===== src/rtl/reg_file_mp_pkg.sv =====
// Shared constants for the multi-port datapath register file: default sizing,
// PC placement and architectural register names.
package reg_file_mp_pkg;

  localparam int DEF_DATA_W = 32;
  localparam int DEF_ADDR_W = 4;
  localparam int DEF_PC_IDX = 15;
  localparam int DEF_PC_INC = 4;

  localparam int REG_SP = 13;
  localparam int REG_LR = 14;
  localparam int REG_PC = 15;

endpackage


===== src/rtl/reg_file_rd_port.sv =====
// One combinational read port: register select mux with optional forwarding
// of same-cycle write data (port A has priority over port B).
module reg_file_rd_port #(
  parameter int DATA_W = 32,
  parameter int ADDR_W = 4,
  parameter int BYPASS = 1
) (
  input  logic [ADDR_W-1:0] rd_addr_i,
  input  logic [DATA_W-1:0] regs_i [2**ADDR_W],
  input  logic              fwd_en_i,
  input  logic              wr_en_a_i,
  input  logic [ADDR_W-1:0] wr_addr_a_i,
  input  logic [DATA_W-1:0] wr_data_a_i,
  input  logic              wr_en_b_i,
  input  logic [ADDR_W-1:0] wr_addr_b_i,
  input  logic [DATA_W-1:0] wr_data_b_i,
  output logic [DATA_W-1:0] rd_data_o
);

  logic hit_a;
  logic hit_b;

  assign hit_a = (BYPASS != 0) && fwd_en_i && wr_en_a_i && (wr_addr_a_i == rd_addr_i);
  assign hit_b = (BYPASS != 0) && fwd_en_i && wr_en_b_i && (wr_addr_b_i == rd_addr_i);

  always_comb begin
    rd_data_o = regs_i[rd_addr_i];
    if (hit_a) begin
      rd_data_o = wr_data_a_i;
    end else if (hit_b) begin
      rd_data_o = wr_data_b_i;
    end
  end

endmodule


===== src/rtl/reg_file_mp.sv =====
// Parametrised register file: NUM_RD read ports, two write ports (A beats B),
// auto-incrementing PC register and a registered same-target write flag.
module reg_file_mp
  import reg_file_mp_pkg::*;
#(
  parameter int DATA_W = DEF_DATA_W,
  parameter int ADDR_W = DEF_ADDR_W,
  parameter int NUM_RD = 3,
  parameter int PC_IDX = DEF_PC_IDX,
  parameter int PC_INC = DEF_PC_INC,
  parameter int BYPASS = 1
) (
  input  logic                     Clk,
  input  logic                     Rst_n,
  input  logic [NUM_RD*ADDR_W-1:0] RdAddr,
  output logic [NUM_RD*DATA_W-1:0] RdData,
  input  logic                     WrEnA,
  input  logic [ADDR_W-1:0]        WrAddrA,
  input  logic [DATA_W-1:0]        WrDataA,
  input  logic                     WrEnB,
  input  logic [ADDR_W-1:0]        WrAddrB,
  input  logic [DATA_W-1:0]        WrDataB,
  input  logic                     PcInc,
  output logic [DATA_W-1:0]        PcOut,
  output logic                     WrConflict
);

  localparam int DEPTH = 2**ADDR_W;
  localparam logic [ADDR_W-1:0] PC_SEL = ADDR_W'(PC_IDX);

  logic [DATA_W-1:0] regs_q [DEPTH];
  logic [DATA_W-1:0] regs_d [DEPTH];
  logic              conflict_q;
  logic              conflict_d;

  // Per-register next state; the priority chain also yields the PC ordering
  // (A write, then B write, then increment, then hold).
  for (genvar gi = 0; gi < DEPTH; gi++) begin : g_next
    localparam bit IS_PC = (gi == PC_IDX);
    logic sel_a;
    logic sel_b;
    assign sel_a = WrEnA && (WrAddrA == ADDR_W'(gi));
    assign sel_b = WrEnB && (WrAddrB == ADDR_W'(gi));
    assign regs_d[gi] = sel_a            ? WrDataA :
                        sel_b            ? WrDataB :
                        (IS_PC && PcInc) ? regs_q[gi] + DATA_W'(PC_INC) :
                                           regs_q[gi];
  end

  assign conflict_d = WrEnA && WrEnB && (WrAddrA == WrAddrB);

  always_ff @(posedge Clk) begin
    if (!Rst_n) begin
      for (int i = 0; i < DEPTH; i++) begin
        regs_q[i] <= '0;
      end
      conflict_q <= 1'b0;
    end else begin
      for (int i = 0; i < DEPTH; i++) begin
        regs_q[i] <= regs_d[i];
      end
      conflict_q <= conflict_d;
    end
  end

  for (genvar gi = 0; gi < NUM_RD; gi++) begin : g_rd
    reg_file_rd_port #(
      .DATA_W(DATA_W),
      .ADDR_W(ADDR_W),
      .BYPASS(BYPASS)
    ) u_rd (
      .rd_addr_i  (RdAddr[gi*ADDR_W +: ADDR_W]),
      .regs_i     (regs_q),
      .fwd_en_i   (Rst_n),
      .wr_en_a_i  (WrEnA),
      .wr_addr_a_i(WrAddrA),
      .wr_data_a_i(WrDataA),
      .wr_en_b_i  (WrEnB),
      .wr_addr_b_i(WrAddrB),
      .wr_data_b_i(WrDataB),
      .rd_data_o  (RdData[gi*DATA_W +: DATA_W])
    );
  end

  assign PcOut      = regs_q[PC_SEL];
  assign WrConflict = conflict_q;

endmodule


===== config.mk =====
export PLATFORM = asap7
export DESIGN_NAME = reg_file_mp
export DESIGN_NICKNAME = d
export VERILOG_FILES = /design/src/rtl/reg_file_mp_pkg.sv /design/src/rtl/reg_file_rd_port.sv /design/src/rtl/reg_file_mp.sv
export SDC_FILE = /design/constraint.sdc
export NUM_CORES = 2
export LEC_CHECK = 0
export BUFFER_PORTS_ARGS = -buffer_cell BUFx2_ASAP7_75t_R
export CORE_MARGIN = 1.5
export CORE_UTILIZATION = 44
export CORNER = BC
export CTS_CLUSTER_DIAMETER = 50
export DETAILED_ROUTE_END_ITERATION = 10
export PLACE_DENSITY = 0.65
export SYNTH_ARGS = -nofsm -noshare
export SYNTH_HDL_FRONTEND = slang
export SYNTH_SLANG_ARGS = --single-unit

===== constraint.sdc =====
# times in ps, capacitances in fF
create_clock -name Clk -period 526 [get_ports Clk]
set_input_delay 52.6 -clock Clk [delete_from_list [all_inputs] [get_ports Clk]]
set_output_delay 52.6 -clock Clk [all_outputs]
set_load 5 [all_outputs]

==> flow_summary.toml <==
[routing]
drtAntennaViolNets = 0
wl_m2_mm = 7.84
drt_wl_total_mm = 23.9
vias = 61300
first_pass_iters = 4
post_drt_wl_per_cell_um = 3.86
dr_wl_m4_mm = 4.46
drtIter0Drc = 2041
drc = 0
vias_per_cell = 9.89
wl_m3_mm = 10.9

[timing]
setup_slack_ps = 35.8
tns_ps = 0
finalHoldViolCount = 0
skew_ps = 8.89
slew_viol_final = 67
worst_pin_slew_ps = 365
period_needed_ps = 490
finalSetupViolations = 0
fmaxAchievable_ghz = 2.04
fin_crit_sh_pct = 93.2
rsz0062_at_grt = "no"
slew-limit-headroom_pct = -14.0

[finish]
final_layout_size_suffix_gt1_share_pct = 37.0
stdcell_count = 6197
fin_nets = 5902
diodes = 0
nFillCells = 7976
area_growth_pct = -1.07

[pwr]
irDropWorstVdd_uv = 3720
powerDensity_nw_per_um2 = 6230
p_leak_nw = 470

[critical_path]
r2r_cells = 6
cpMaxStageDelayCell = "INVx2"
crit_chain = "BUFx4, INVx2, BUFx3, OA211x2, OR3x1, OA211x2, OR3x1, OA211x2, BUFx2"
critPathRequiredTime_ps = 473
r2r_slack_ps = 218
cp-start-kind = "primary input"
crit_arrival_ps = 438
crit_fanout = 52
slowest_delay_ps = 75
path_class = "in2out"
crit_path_end_kind = "output port"
path_common_cell = "OA211x2"

[clock_tree]
clock-sinks = 513
post_cts_resized = 0
clk_pin_slew_ps = 17
cts_buffers = 30
root_buffer = "BUFx8"
cts_tree = "built"
postCtsSetupRepairBufs = 0
clk_latency_ps = 85
htreeDepth = 1
cts.path.max_buffers = 3

[global_route]
grt_max_degree = 185
use_m4_pct = 6.62
grt.overflow.total = 0
grt.total_usage_pct = 15.4
grt_use_m2_pct = 35.8
grt_pass1_wl_mm = 33.1
grt_pass1_vias = 49700
use_m3_pct = 29.9
grt-busiest-layer = "M2"

[yosys]
synth_ff_type = "DFFHQNx1"
synth_commonest_cells = "OA211x2 (1449), NAND2x1 (1190), BUFx2 (800)"
synth-seq-cells = 513
syn_area_per_cell_um2 = 0.107
async_flop_share_pct = 0
yosysTopAreaCell = "OA211x2"
synth.top_cell.area_share_pct = 25.1
synth_cells = 6271
syn-num-nets = 6360
synth.distinct_cells = 32
synth.yosys.seq_area_share_pct = 22.3
synth_warnings = 1
syn-cell-area_um2 = 672
yosysMostFrequentCell = "OA211x2"
synth.area.top_cells = "OA211x2 (25%), DFFHQNx1 (22%), NAND2x1 (15%)"

[run]
maxCapViolations = 0

[floorplanning]
die-area_um2 = 1770
row_count = 144
die_h_um = 42.1
die_w_um = 42.1
ios = 218
core_um2 = 1520
initial_core_util_pct = 44.3

[placed_design]
place_inst = 6139
hpwlAfterDp_mm = 14.8
finalWeightedCongestion = 0.621
post-place-ws_ps = 88.4
io_buffers = 217

[hold_path]
hold_depth = 2
holdCritPathClass = "in2reg"

[status]
status = "finished, violations left"
violations = "slew limit"
[cell usage in the layout, fill, tap and decap left out, types with 8 or more instances in the layout]
master,synthesis,routed
OA211x2,1449,1449
NAND2x1,1190,1184
AO21x1,576,576
DFFHQNx1,513,513
INVx1,518,512
NOR2x1,351,351
OR3x1,353,350
BUFx2,800,218
AND3x1,117,115
OA21x2,111,111
BUFx3,16,74
AND2x2,51,51
OR2x2,46,46
BUFx6f,2,37
OA22x2,35,35
OA222x2,29,29
BUFx16f,0,28
OR4x1,29,24
XOR2x2,18,18
AO221x1,10,10
AO32x1,10,10
BUFx4f,1,8
[cell type report]
class / count / area (um^2) / share of cell area (%)
Tap cell: 361 / 10.5 / 1.58
Sequential cell: 513 / 150 / 22.5
Timing Repair Buffer: 329 / 28.1 / 4.22
Clock buffer: 49 / 12.5 / 1.89
Multi-Input combinational cell: 4421 / 441 / 66.3
Inverter: 518 / 22.7 / 3.42
Clock inverter: 6 / 0.467 / 0.0702
[final timing paths]
kind               startpoint           to
hold / removal    WrDataA[27]  regs_q[347]
setup reg to reg     PcOut[2]    PcOut[27]
setup / recovery    RdAddr[5]   RdData[56]
hold reg to reg   regs_q[482]  regs_q[482]
[stage by stage]
stage | hold slack [ps] | cell area [um^2] | power [mW] | utilization (%)
2_1_floorplan | 52.1 | 672 | 2.69 | -
5_1_grt | 6.52 | 665 | 4.21 | 43.8
4_1_cts | 2.20 | 665 | 4.11 | 43.8
3_5_place_dp | 66.3 | 652 | 2.89 | 42.9
3_3_place_gp | 66.4 | 652 | 2.88 | 42.9
6_report | 8.55 | 665 | 4.15 | 43.8
[critical path, delay by kind of cell]
kind	cells	cell delay, ps
buffers and inverters	4	179
AOI/OAI and AO/OA	3	99
and+or+nand+nor	2	43
[power by group]
group | switching, mW | internal [mW]
sequential | 0.0671 | 1.55
combinational | 0.679 | 0.576
clock | 0.598 | 0.675
[repair_timing]
item / in CTS / in global routing
setup endpoints to repair: 0 / 0
hold buffers: 3 / 0
endpoints found under the hold margin: 2 / 0
[per-layer routing]
layer,up-vias,share of wire (%)
M6,0,0.10
M3,6333,45
M7,-,0
M1,21000,-
M2,33300,33
M5,17,3.0
M4,573,19
[kinds of logic (layout without fill, tap and decap cells)]
group | Yosys count | after routing | share of synthesized area (%)
xor+xnor | 24 | 24 | 0.573
compound gates | 2237 | 2237 | 36.6
simple gates | 2160 | 2160 | 28.3
flops | 513 | 513 | 22.3
buf+inv | 1337 | 902 | 12.3
[registers in the layout, indices dropped and copies added (netlist names)]
| name | cells |
|---|---|
| regs_q | 480 |
| PcOut | 32 |
| WrConflict | 1 |
No activity file was read; power rests on OpenSTA's default activity.
